<file path="src/rtl/sample_stream_tx_pkg.sv">
// Shared definitions for the packed sample stream {p[1:0],t[1:0],y[1:0],x[1:0]}.
// Used by the transmitter and by the windowed averager that unpacks the same words.
package sample_stream_tx_pkg;

  localparam logic [1:0] P_VALID = 2'b11;
  localparam logic [1:0] P_IDLE  = 2'b00;

  localparam int X_LSB = 0;
  localparam int Y_LSB = 2;
  localparam int T_LSB = 4;
  localparam int P_LSB = 6;

  localparam logic [1:0] ST_IDLE  = 2'd0;
  localparam logic [1:0] ST_BURST = 2'd1;
  localparam logic [1:0] ST_GAP   = 2'd2;

  typedef enum logic [1:0] {
    IDLE  = ST_IDLE,
    BURST = ST_BURST,
    GAP   = ST_GAP
  } state_e;

  // Buffered sample as stored in the FIFO; bit layout matches the low 6 bits of a word.
  typedef struct packed {
    logic [1:0] t;
    logic [1:0] y;
    logic [1:0] x;
  } sample_t;

  localparam logic [7:0] IDLE_WORD = {P_IDLE, 6'b00_0000};

  function automatic logic [7:0] pack_word(input sample_t s);
    logic [7:0] w;
    w = '0;
    w[P_LSB +: 2] = P_VALID;
    w[T_LSB +: 2] = s.t;
    w[Y_LSB +: 2] = s.y;
    w[X_LSB +: 2] = s.x;
    return w;
  endfunction

endpackage

</file>
<file path="src/rtl/sample_stream_tx_fifo.sv">
// Small synchronous FIFO with registered pointers and a combinational head read.
// DEPTH must be a power of two so the pointers wrap naturally.
module sync_fifo #(
  parameter int WIDTH = 6,
  parameter int DEPTH = 4
) (
  input  logic             clk,
  input  logic             rst,
  input  logic             clear,
  input  logic             push,
  input  logic             pop,
  input  logic [WIDTH-1:0] din,
  output logic [WIDTH-1:0] dout,
  output logic             full,
  output logic             empty
);

  localparam int AW = (DEPTH > 1) ? $clog2(DEPTH) : 1;
  localparam logic [AW:0] FULL_COUNT = (AW + 1)'(DEPTH);

  logic [WIDTH-1:0] mem [DEPTH];
  logic [AW-1:0]    wr_ptr;
  logic [AW-1:0]    rd_ptr;
  logic [AW:0]      count;
  logic             do_push;
  logic             do_pop;

  // full is taken from the registered count, so a same-cycle pop never frees a slot early.
  assign full    = (count == FULL_COUNT);
  assign empty   = (count == '0);
  assign do_push = push && !full;
  assign do_pop  = pop && !empty;
  assign dout    = mem[rd_ptr];

  always_ff @(posedge clk) begin
    if (do_push) begin
      mem[wr_ptr] <= din;
    end
  end

  always_ff @(posedge clk) begin
    if (rst || clear) begin
      wr_ptr <= '0;
      rd_ptr <= '0;
      count  <= '0;
    end else begin
      if (do_push) wr_ptr <= wr_ptr + AW'(1);
      if (do_pop)  rd_ptr <= rd_ptr + AW'(1);
      case ({do_push, do_pop})
        2'b10:   count <= count + (AW + 1)'(1);
        2'b01:   count <= count - (AW + 1)'(1);
        default: count <= count;
      endcase
    end
  end

endmodule

</file>
<file path="src/rtl/sample_stream_tx.sv">
// Transmit side of the packed sample stream: buffers x/y/t samples and emits
// bursts of WINDOW_SIZE word slots separated by a programmable idle gap.
module sample_stream_tx
  import sample_stream_tx_pkg::*;
#(
  parameter int WINDOW_SIZE = 4,
  parameter int FIFO_DEPTH  = 4,
  parameter int GAP_W       = 4
) (
  input  logic             clk,
  input  logic             rst_n,
  input  logic             in_valid,
  output logic             in_ready,
  input  logic [1:0]       in_x,
  input  logic [1:0]       in_y,
  input  logic [1:0]       in_t,
  input  logic [GAP_W-1:0] gap_cfg,
  input  logic             flush,
  output logic [7:0]       uo_out,
  output logic             busy,
  output logic [7:0]       underrun,
  output state_e           state_dbg
);

  // Handshake: a sample transfers on a posedge where in_valid && in_ready;
  // in_ready depends only on registered FIFO occupancy; flush drops the sample.

  localparam int SW = $clog2(WINDOW_SIZE + 1);
  localparam logic [SW-1:0] LAST_SLOT = SW'(WINDOW_SIZE);

  state_e           state;
  state_e           state_nxt;
  logic [SW-1:0]    slot;
  logic [SW-1:0]    slot_nxt;
  logic [SW-1:0]    slot_inc;
  logic [GAP_W-1:0] gap_cnt;
  logic [GAP_W-1:0] gap_nxt;
  logic [7:0]       word_nxt;
  logic             emit;
  logic             und_inc;
  logic             pop;
  logic             fifo_full;
  logic             fifo_empty;
  sample_t          head;

  sync_fifo #(
    .WIDTH ($bits(sample_t)),
    .DEPTH (FIFO_DEPTH)
  ) u_fifo (
    .clk   (clk),
    .rst   (rst_n),
    .clear (flush),
    .push  (in_valid && !flush),
    .pop   (pop),
    .din   ({in_t, in_y, in_x}),
    .dout  (head),
    .full  (fifo_full),
    .empty (fifo_empty)
  );

  assign in_ready  = !fifo_full;
  assign state_dbg = state;
  assign slot_inc  = slot + SW'(1);

  always_comb begin
    state_nxt = state;
    slot_nxt  = slot;
    gap_nxt   = gap_cnt;
    word_nxt  = IDLE_WORD;
    emit      = 1'b0;
    und_inc   = 1'b0;
    pop       = 1'b0;
    case (state)
      IDLE: begin
        if (!fifo_empty) begin
          emit      = 1'b1;
          pop       = 1'b1;
          word_nxt  = pack_word(head);
          slot_nxt  = slot_inc;
          state_nxt = BURST;
        end
      end
      BURST: begin
        emit     = 1'b1;
        slot_nxt = slot_inc;
        if (!fifo_empty) begin
          pop      = 1'b1;
          word_nxt = pack_word(head);
        end else begin
          und_inc = 1'b1;
        end
      end
      GAP: begin
        if (gap_cnt == GAP_W'(1)) begin
          state_nxt = IDLE;
          gap_nxt   = '0;
        end else begin
          gap_nxt = gap_cnt - GAP_W'(1);
        end
      end
      default: state_nxt = IDLE;
    endcase
    // The slot just emitted closes the window: go to the gap, or straight back to IDLE.
    if (emit && (slot_inc == LAST_SLOT)) begin
      slot_nxt = '0;
      if (gap_cfg != '0) begin
        state_nxt = GAP;
        gap_nxt   = gap_cfg;
      end else begin
        state_nxt = IDLE;
      end
    end
  end

  always_ff @(posedge clk) begin
    if (rst_n) begin
      state    <= IDLE;
      slot     <= '0;
      gap_cnt  <= '0;
      uo_out   <= IDLE_WORD;
      busy     <= 1'b0;
      underrun <= '0;
    end else if (flush) begin
      state   <= IDLE;
      slot    <= '0;
      gap_cnt <= '0;
      uo_out  <= IDLE_WORD;
      busy    <= 1'b0;
    end else begin
      state   <= state_nxt;
      slot    <= slot_nxt;
      gap_cnt <= gap_nxt;
      uo_out  <= word_nxt;
      busy    <= (state_nxt != IDLE);
      if (und_inc && (underrun != 8'hFF)) begin
        underrun <= underrun + 8'd1;
      end
    end
  end

endmodule

</file>
<file path="config.mk">
export PLATFORM = asap7
export DESIGN_NAME = sample_stream_tx
export DESIGN_NICKNAME = d
export VERILOG_FILES = /design/src/rtl/sample_stream_tx_pkg.sv /design/src/rtl/sample_stream_tx_fifo.sv /design/src/rtl/sample_stream_tx.sv
export SDC_FILE = /design/constraint.sdc
export NUM_CORES = 1
export LEC_CHECK = 0
export BUFFER_PORTS_ARGS = -buffer_cell BUFx2_ASAP7_75t_R
export CAP_MARGIN = 0
export CELL_PAD_IN_SITES_DETAIL_PLACEMENT = 1
export CELL_PAD_IN_SITES_GLOBAL_PLACEMENT = 1
export CORE_MARGIN = 2.5
export CORE_UTILIZATION = 35
export CORNER = WC
export DETAILED_ROUTE_END_ITERATION = 10
export PLACE_DENSITY_LB_ADDON = 0.3
export SLEW_MARGIN = 20
export SYNTH_ARGS = -nofsm -noshare
export SYNTH_HDL_FRONTEND = slang
export SYNTH_SLANG_ARGS = --single-unit
</file>
<file path="constraint.sdc">
# times in ps, capacitances in fF
create_clock -name clk -period 645 [get_ports clk]
set_input_delay 129 -clock clk [delete_from_list [all_inputs] [get_ports clk]]
set_output_delay 129 -clock clk [all_outputs]
set_load 2 [all_outputs]
</file>
==> flow_metrics.env, run 1 <==
export IMPL_powerDensity_mw_per_mm2=4090
export IMPL_cts_root_buffer="BUFx2"
export IMPL_die_height_um=15.5
export IMPL_setup_tns_ps=0
export IMPL_grt_max_degree=25
export IMPL_yosys_top_cells_area="DFFHQNx1 (44%), NOR2x1 (6.5%), AO21x1 (6.1%)"
export IMPL_worstSetupEndpointType="output pin"
export IMPL_tightest_slew_ps=154
export IMPL_ys_ff_latch=58
export IMPL_critPathArrivalTime_ps=342
export IMPL_clk_path_buf_depth=2
export IMPL_finalCritPeriodShare_pct=73.0
export IMPL_htreeDepth=3
export IMPL_io_pins=34
export IMPL_vias=2314
export IMPL_core_um2=107
export IMPL_initial_utilization_pct=36.1
export IMPL_chipWidth_um=15.5
export IMPL_dr_pass1_iters=4
export IMPL_layout_drive_gt1_share_pct=32.5
export IMPL_grt_total_usage_pct=3.49
export IMPL_layout_common_cells="DFFHQNx1 (58), BUFx2 (45), INVx1 (39)"
export IMPL_antenna_cells=0
export IMPL_routed_wl_um=665
export IMPL_syn2layout_area_growth_pct=10.8
export IMPL_cts_tree="built"
export IMPL_synth_seq_area_share_pct=43.6
export IMPL_ir_drop_mv=1.20
export IMPL_grt_overflow=0
export IMPL_hpwlAfterDp_um=489
export IMPL_cts_buffers=9
export IMPL_clk_latency_ps=93
export IMPL_post_cts_setup_buffers=0
export IMPL_status="finished clean"
export IMPL_skew_ps=10.4
export IMPL_required_ps=516
export IMPL_drc=0
export IMPL_multi_input_area_um2=18.1
export IMPL_fin_nets=332
export IMPL_path_cells="NAND2x1 -> OR2x2 -> BUFx2"
export IMPL_avgSynthCellArea_um2=0.133
export IMPL_fillers=681
export IMPL_drv_cap=0
export IMPL_hp_class="input port to flop"
export IMPL_clock_sinks=58
export IMPL_rsz0062_at_grt="no"
export IMPL_final_antenna_net_count=0
export IMPL_io_buffers=33
export IMPL_relSlewSlack_pct=51.9
export IMPL_drv_slew=0
export IMPL_first_iter_violations=50
export IMPL_startpoint_type="flop"
export IMPL_cp_max_fo=8
export IMPL_viasPerCell=5.80
export IMPL_crit_slowest_cell="DFFHQNx1"
export IMPL_power_leakage_nw=538
export IMPL_syn_nets=306
export IMPL_num_rows=38
export IMPL_gp_congestion=0.542
export IMPL_fin_crit_ps=471
export IMPL_ys_types=30
export IMPL_cts_reportedPaths_clkPinSlew_ps=48
export IMPL_p_total_uw=176
export IMPL_grt_pass1_wl_um=1080
export IMPL_ys_warn_count=1
export IMPL_synth_top_area_share_pct=43.6
export IMPL_setup_violations_final=0
export IMPL_cts_hold_buf=0
export IMPL_cts_resized=0
export IMPL_yosysTopAreaCell="DFFHQNx1"
export IMPL_max_freq_mhz=2120
export IMPL_regArea_um2=16.9
export IMPL_hold_viol=0
export IMPL_netlist_instances=292
export IMPL_critPathKind="flop to output pin"
export IMPL_die_area_um2=241
export IMPL_grt_pass1_vias=2322
export IMPL_critPathMaxStageDelay_ps=140
export IMPL_syn_area_um2=38.8
export IMPL_post_drt_wl_per_cell_um=1.67
export IMPL_layout_commonest_cell="DFFHQNx1"
## path summary, 6_finish.rpt
| path | from | endpoint | slack (ps) | depth (start not counted) |
|---|---|---|---|---|
| max | u_fifo.count[1] | in_ready | 174 | 3 |
| min | rst_n | underrun[7] | 52 | 2 |
| max reg2reg | u_fifo.count[1] | underrun[2] | 212 | 5 |
| min reg2reg | underrun[7] | underrun[7] | 89 | 1 |
## layout make-up
class	count	area share, %
Multi-Input combinational cell	175	42.0
Timing Repair Buffer	34	5.76
Tap cell	76	5.15
Clock buffer	16	3.63
Sequential cell	58	39.3
Inverter	40	4.14
## power breakdown
group	internal [mW]	switching, mW	total [mW]
clock network	0.0299	0.0289	0.0588
registers	0.0924	0.00455	0.0971
logic	0.0118	0.00771	0.0199
total	0.134	0.0412	0.176
## cells in the mapped netlist (all sizes together)
| master | instances |
|---|---|
| AND2 | 12 |
| OR2 | 5 |
| AND4 | 2 |
| OR4 | 8 |
| OA211 | 17 |
| AOI21 | 6 |
| AOI211 | 1 |
| DFFHQN | 58 |
| XNOR2 | 8 |
| AO21 | 27 |
| AO32 | 2 |
| INV | 40 |
| AO22 | 2 |
| NOR2 | 29 |
| AND3 | 15 |
| BUF | 19 |
| AO221 | 2 |
| OR3 | 8 |
| OAI21 | 2 |
| XOR2 | 2 |
| NAND3 | 1 |
| OA21 | 7 |
| NAND2 | 19 |
## registers in the layout (all words and copies together) (netlist names), named ones only
name,count
busy,1
gap_cnt,4
slot,3
state_dbg,2
u_fifo.count,3
u_fifo.mem,24
u_fifo.rd_ptr,2
u_fifo.wr_ptr,2
underrun,8
uo_out,7
## stage by stage
step / std cells / hold WS (ps) / worst slack (ps) / util, % / area, um^2
after detailed placement: 383 / 89.6 / 223 / 38.6 / 41.4
after global routing: 399 / 42.4 / 154 / 40.0 / 43.0
after CTS: 399 / 47.7 / 168 / 40.0 / 43.0
after global placement: 383 / 90.2 / 227 / 38.6 / 41.4
final: 399 / 51.9 / 174 / 40.0 / 43.0
after floorplan: 292 / 83.3 / 268 / - / 38.8
## metal layers
| layer | part of all wire (%) | wire (um) | vias to the layer above | global-route usage [%] |
|---|---|---|---|---|
| M1 | - | - | 1005 | - |
| M2 | 43 | 284 | 1225 | 7.01 |
| M3 | 47 | 310 | 53 | 6.56 |
| M4 | 5.0 | 33 | 31 | 1.48 |
| M5 | 5.6 | 37 | 0 | 2.09 |
| M6 | 0 | 0 | 0 | 0 |
| M7 | 0 | 0 | - | 0 |
## critical path, delay by kind of cell (launching register included)
kind                   cells  cell delay, ps
flip-flops                 1             140
AND/OR/NAND/NOR            2              74
buffers and inverters      1              34
## logic make-up (layout without fill, tap and decap cells)
kind of cell	count (synthesis)	in the layout	share of synthesized area [%]
AOI/OAI and AO/OA	66	66	17.9
xor gates and xnor gates	10	10	4.24
buffers and inverters	59	90	9.92
DFF	58	58	43.6
and+or+nand+nor	99	99	24.3
(Power assumes the default switching activity.)
==> run 2: changes to the inputs <==
Settings changed: ABC_AREA set to 1.
Clock period 645 ps to 450 ps, I/O delays scaled along.
==> flow_metrics.env, run 2 <==
export IMPL_status="finished clean"
export IMPL_htreeDepth=3
export IMPL_cts_resized=0
export IMPL_rsz0062_at_grt="no"
export IMPL_fillers=711
export IMPL_ys_ff_latch=58
export IMPL_syn_nets=337
export IMPL_final_antenna_net_count=0
export IMPL_hp_class="input port to flop"
export IMPL_clock_sinks=58
export IMPL_path_cells="INVx4 -> NAND2x1 -> BUFx2"
export IMPL_required_ps=360
export IMPL_layout_common_cells="DFFHQNx1 (58), NAND2x1 (47), BUFx2 (44)"
export IMPL_finalCritPeriodShare_pct=86.7
export IMPL_ys_types=26
export IMPL_setup_tns_ps=0
export IMPL_skew_ps=5.68
export IMPL_reg_largest_list="u_fifo.mem (24), underrun (8), uo_out (7)"
export IMPL_p_total_uw=308
export IMPL_cts_reportedPaths_clkPinSlew_ps=33
export IMPL_wl_m2_um=321
export IMPL_routed_wl_um=761
export IMPL_utilization_pct=42.9
export IMPL_powerDensity_mw_per_mm2=6350
export IMPL_startpoint_type="flop"
export IMPL_route_m3_wl_um=350
export IMPL_fin_crit_ps=390
export IMPL_largest_reg_flops=24
export IMPL_post_dp_cell_area_um2=45.8
export IMPL_post_place_ws_ps=67.4
export IMPL_viasPerCell=5.88
export IMPL_layout_commonest_cell="DFFHQNx1"
export IMPL_cts_tree="built"
export IMPL_syn2layout_area_growth_pct=18.3
export IMPL_hpwlAfterDp_um=611
export IMPL_post_cts_setup_buffers=0
export IMPL_clk_path_buf_depth=2
export IMPL_cts_buffers=9
export IMPL_critPathArrivalTime_ps=300
export IMPL_fin_nets=383
export IMPL_syn_area_um2=41.0
export IMPL_layout_drive_gt1_share_pct=21.7
export IMPL_dr_pass1_iters=4
export IMPL_first_iter_violations=49
export IMPL_synth_top_area_share_pct=41.2
export IMPL_chipWidth_um=15.8
export IMPL_gp_congestion=0.521
export IMPL_post_drt_wl_per_cell_um=1.68
export IMPL_avgSynthCellArea_um2=0.127
export IMPL_die_height_um=15.8
export IMPL_fin_ws_ps=59.8
export IMPL_yosysTopAreaCell="DFFHQNx1"
export IMPL_drc=0
export IMPL_ys_warn_count=1
export IMPL_vias=2659
export IMPL_hold_viol=0
export IMPL_ys_flop_type="DFFHQNx1"
export IMPL_grt_pass1_wl_um=1260
export IMPL_clk_latency_ps=90
export IMPL_grt_pass1_vias=2581
export IMPL_ir_drop_mv=2.51
export IMPL_initial_utilization_pct=36.3
export IMPL_synthTopCellsByCount="DFFHQNx1 (58), NAND2x1 (47), AO21x1 (40), INVx1 (40), OAI21x1 (34)"
export IMPL_die_area_um2=250
export IMPL_core_um2=113
export IMPL_drv_slew=0
export IMPL_crit_slowest_cell="DFFHQNx1"
export IMPL_cp_max_fo=5
export IMPL_worstSetupEndpointType="output pin"
export IMPL_cts_root_buffer="BUFx4"
export IMPL_drv_cap=0
export IMPL_num_rows=39
export IMPL_io_pins=34
export IMPL_critPathKind="flop to output pin"
export IMPL_power_leakage_nw=596
export IMPL_io_buffers=33
export IMPL_m4_length_um=60
export IMPL_grt_max_degree=13
export IMPL_cts_hold_buf=0
export IMPL_yosys_top_cells_area="DFFHQNx1 (41%), NAND2x1 (10%), OAI21x1 (9.7%)"
export IMPL_async_reset_ff_share_pct=0
export IMPL_setup_violations_final=0
export IMPL_netlist_instances=323
export IMPL_relSlewSlack_pct=58.9
export IMPL_largest_register="u_fifo.mem"
export IMPL_tightest_slew_ps=131
export IMPL_max_freq_mhz=2560
export IMPL_antenna_cells=0
export IMPL_grt_overflow=0
export IMPL_synth_seq_area_share_pct=41.2
export IMPL_yosysMostFrequentCell="DFFHQNx1"
export IMPL_fin_area_um2=48.6
export IMPL_grt_total_usage_pct=3.90
export IMPL_critPathMaxStageDelay_ps=117
[run 2: changes by cell type after synthesis, moves of 5 or more]
cell / before / now
OR3x1: 8 / 2
NAND2x1: 19 / 47
BUFx6f: 7 / 0
AOI21x1: 6 / 23
AO21x1: 27 / 40
NAND3x1: 0 / 5
OA211x2: 17 / 0
OA21x2: 7 / 2
OAI21x1: 2 / 34
AND2x2: 11 / 3
OR4x1: 8 / 1
[run 2: logic make-up after synthesis]
| kind of cell | after synthesis | synth area share [%] |
|---|---|---|
| AND/OR/NAND/NOR | 102 | 23.1 |
| buffers and inverters | 55 | 6.93 |
| flip-flops | 58 | 41.2 |
| XOR/XNOR | 7 | 2.74 |
| AO/OA/AOI/OAI | 101 | 26.0 |
[run 2: worst paths after layout]
path	startpoint	endpoint	slack [ps]	cells past startpoint
max	u_fifo.count[2]	in_ready	60	3
min	rst_n	underrun[7]	32	2
max reg2reg	u_fifo.count[0]	u_fifo.mem[1][3]	70	6
min reg2reg	u_fifo.mem[0][4]	u_fifo.mem[0][4]	77	1
[run 2: where the power goes]
part / internal, mW / total (mW) / leakage, nW / switching (mW)
clock: 0.0925 / 0.141 / 53.5 / 0.0486
sequential: 0.132 / 0.137 / 163 / 0.00468
combinational: 0.0136 / 0.0303 / 380 / 0.0164
total: 0.238 / 0.308 / 596 / 0.0696
[run 2: metrics by stage]
| stage | std cells | hold slack [ps] |
|---|---|---|
| after floorplan | 323 | 74.0 |
| after global placement | 436 | 75.8 |
| after detailed placement | 436 | 76.7 |
| after CTS | 452 | 30.1 |
| after global routing | 452 | 29.0 |
| final | 452 | 32.2 |
[run 2: final cells by class]
type	instances	area, um^2	share of cell area (%)
timing repair buffer	45	3.30	6.79
clock buffer	14	2.55	5.26
tap	78	2.27	4.68
multi-input combinational	210	21.3	43.8
sequential	58	16.9	34.8
inverter	45	2.07	4.26
clock inverter	2	0.175	0.360
[run 2: worst max-delay path, delay by kind of cell (launching register included)]
family | cells | cell delay, ps
buf+inv | 2 | 68
flops | 1 | 117
simple gates | 1 | 26
[run 2: routing by layer]
layer,GRT usage (%),part of all wire (%),vias to the layer above
M1,-,-,1131
M2,8.53,42,1430
M3,7.18,46,68
M4,1.93,7.9,30
M5,1.49,3.8,0
M6,0,0,0
M7,0,0,-
==> run 3: changes to the inputs <==
Settings changed: CORE_MARGIN 2.5 to not set, HOLD_SLACK_MARGIN set to 8.0, PLACE_DENSITY set to 0.71, PLACE_DENSITY_LB_ADDON 0.3 to not set.
==> flow_metrics.env, run 3 (synthesized netlist as in run 2, its figures left out) <==
export IMPL_layout_commonest_cell="DFFHQNx1"
export IMPL_drv_slew=0
export IMPL_reg2reg_depth=6
export IMPL_finalCritPeriodShare_pct=86.8
export IMPL_grt_max_degree=14
export IMPL_hold_start="rst_n"
export IMPL_cts_reportedPaths_clkPinSlew_ps=32
export IMPL_initial_utilization_pct=36.1
export IMPL_io_pins=34
export IMPL_fillers=719
export IMPL_startpoint_type="flop"
export IMPL_setup_tns_ps=0
export IMPL_viasPerCell=5.80
export IMPL_clk_path_buf_depth=2
export IMPL_final_antenna_net_count=0
export IMPL_post_cts_setup_buffers=0
export IMPL_hold_path_depth=2
export IMPL_fin_nets=382
export IMPL_die_height_um=12.8
export IMPL_fin_hold_ws_ps=32.1
export IMPL_dr_pass1_iters=2
export IMPL_status="finished clean"
export IMPL_setup_violations_final=0
export IMPL_htreeDepth=3
export IMPL_use_m4_pct=2.16
export IMPL_cp_startpoint="u_fifo.count[2]"
export IMPL_required_ps=360
export IMPL_die_area_um2=165
export IMPL_cp_depth=3
export IMPL_gp_congestion=0.524
export IMPL_fin_crit_ps=391
export IMPL_post_drt_wl_per_cell_um=1.56
export IMPL_tightest_slew_ps=146
export IMPL_grt_use_m3_pct=10.8
export IMPL_gr_usage_m2_pct=12.8
export IMPL_layout_drive_gt1_share_pct=21.4
export IMPL_worstSetupEndpointType="output pin"
export IMPL_layout_common_cells="DFFHQNx1 (58), NAND2x1 (47), BUFx2 (43)"
export IMPL_critPathKind="flop to output pin"
export IMPL_relSlewSlack_pct=54.5
export IMPL_io_buffers=33
export IMPL_grt_overflow=0
export IMPL_largest_register="u_fifo.mem"
export IMPL_regArea_um2=16.9
export IMPL_first_iter_violations=66
export IMPL_antenna_cells=0
export IMPL_max_freq_mhz=2560
export IMPL_syn2layout_area_growth_pct=17.5
export IMPL_chipWidth_um=12.8
export IMPL_multi_input_area_um2=21.3
export IMPL_hpwlAfterDp_um=564
export IMPL_grt_pass1_vias=2673
export IMPL_grt_busiest_layer="M2"
export IMPL_final_cells=451
export IMPL_ir_drop_mv=3.48
export IMPL_clock_sinks=58
export IMPL_vias=2614
export IMPL_path_buf_inv=2
export IMPL_critPathMaxStageDelay_ps=117
export IMPL_post_place_ws_ps=49.7
export IMPL_fin_ws_ps=59.4
export IMPL_routed_wl_um=703
export IMPL_largest_reg_flops=24
export IMPL_grt_pass1_wl_um=1230
export IMPL_drc=0
export IMPL_clk_latency_ps=89
export IMPL_cts_hold_buf=0
export IMPL_crit_slowest_cell="DFFHQNx1"
export IMPL_drv_cap=0
export IMPL_rr_startpoint="u_fifo.count[1]"
export IMPL_num_rows=39
export IMPL_cts_tree="built"
export IMPL_reg_largest_list="u_fifo.mem (24), underrun (8), uo_out (7)"
export IMPL_rsz0062_at_grt="no"
export IMPL_hp_class="input port to flop"
export IMPL_critPathArrivalTime_ps=301
export IMPL_cts_root_buffer="BUFx4"
export IMPL_hold_viol=0
export IMPL_path_cells="INVx4 -> NAND2x1 -> BUFx2"
export IMPL_cts_resized=0
export IMPL_grt_total_usage_pct=5.77
export IMPL_core_um2=114
export IMPL_skew_ps=5.09
export IMPL_dp_cells=435
export IMPL_powerDensity_mw_per_mm2=6120
export IMPL_path_delay_family="flip-flops"
export IMPL_cts_buffers=9
export IMPL_power_leakage_nw=588
export IMPL_cp_max_fo=5
[run 3: cell count changes in the layout (fill, tap and decap cells not counted), sizes merged]
cell	delta
INV	+1
BUF	-2
[run 3: power by group]
| part | switching, mW | total (mW) | internal [mW] |
|---|---|---|---|
| Clock | 0.0475 | 0.128 | 0.0800 |
| Sequential | 0.00509 | 0.137 | 0.132 |
| Combinational | 0.0163 | 0.0302 | 0.0135 |
[run 3: per-layer routing]
layer	vias to the layer above	part of all wire, %	wire (um)
M6	0	0	0
M4	27	5.1	36
M1	1129	-	-
M2	1382	43	305
M3	76	47	332
M5	0	4.0	28
M7	-	0	0
[run 3: layout make-up]
| class | instances | share of cell area, % |
|---|---|---|
| Inverter | 45 | 4.30 |
| Timing Repair Buffer | 44 | 6.68 |
| Clock inverter | 3 | 0.514 |
| Multi-Input combinational cell | 210 | 44.1 |
| Tap cell | 78 | 4.72 |
| Sequential cell | 58 | 35.1 |
| Clock buffer | 13 | 4.57 |
[run 3: path summary, 6_finish.rpt]
| check | endpoint | slack [ps] |
|---|---|---|
| setup / recovery | in_ready | 59 |
| hold / removal | underrun[4] | 32 |
| setup reg to reg | u_fifo.mem[1][2] | 63 |
| hold reg to reg | u_fifo.mem[2][2] | 77 |
[run 3: worst reg2reg max path: stages, from the launching register on]
cell and delay (ps):
DFFHQNx1 93, NAND2x1 39, OAI21x1 49, NOR2x1 60
BUFx2 63, AO21x1 45, OAI21x1 14
[run 3: through the flow]
step	total power, mW	cell area, um^2	util, %
2_1_floorplan	0.166	41.0	-
3_3_place_gp	0.172	45.8	40.2
3_5_place_dp	0.172	45.8	40.2
4_1_cts	0.297	48.2	42.4
5_1_grt	0.304	48.2	42.4
6_report	0.295	48.2	42.4
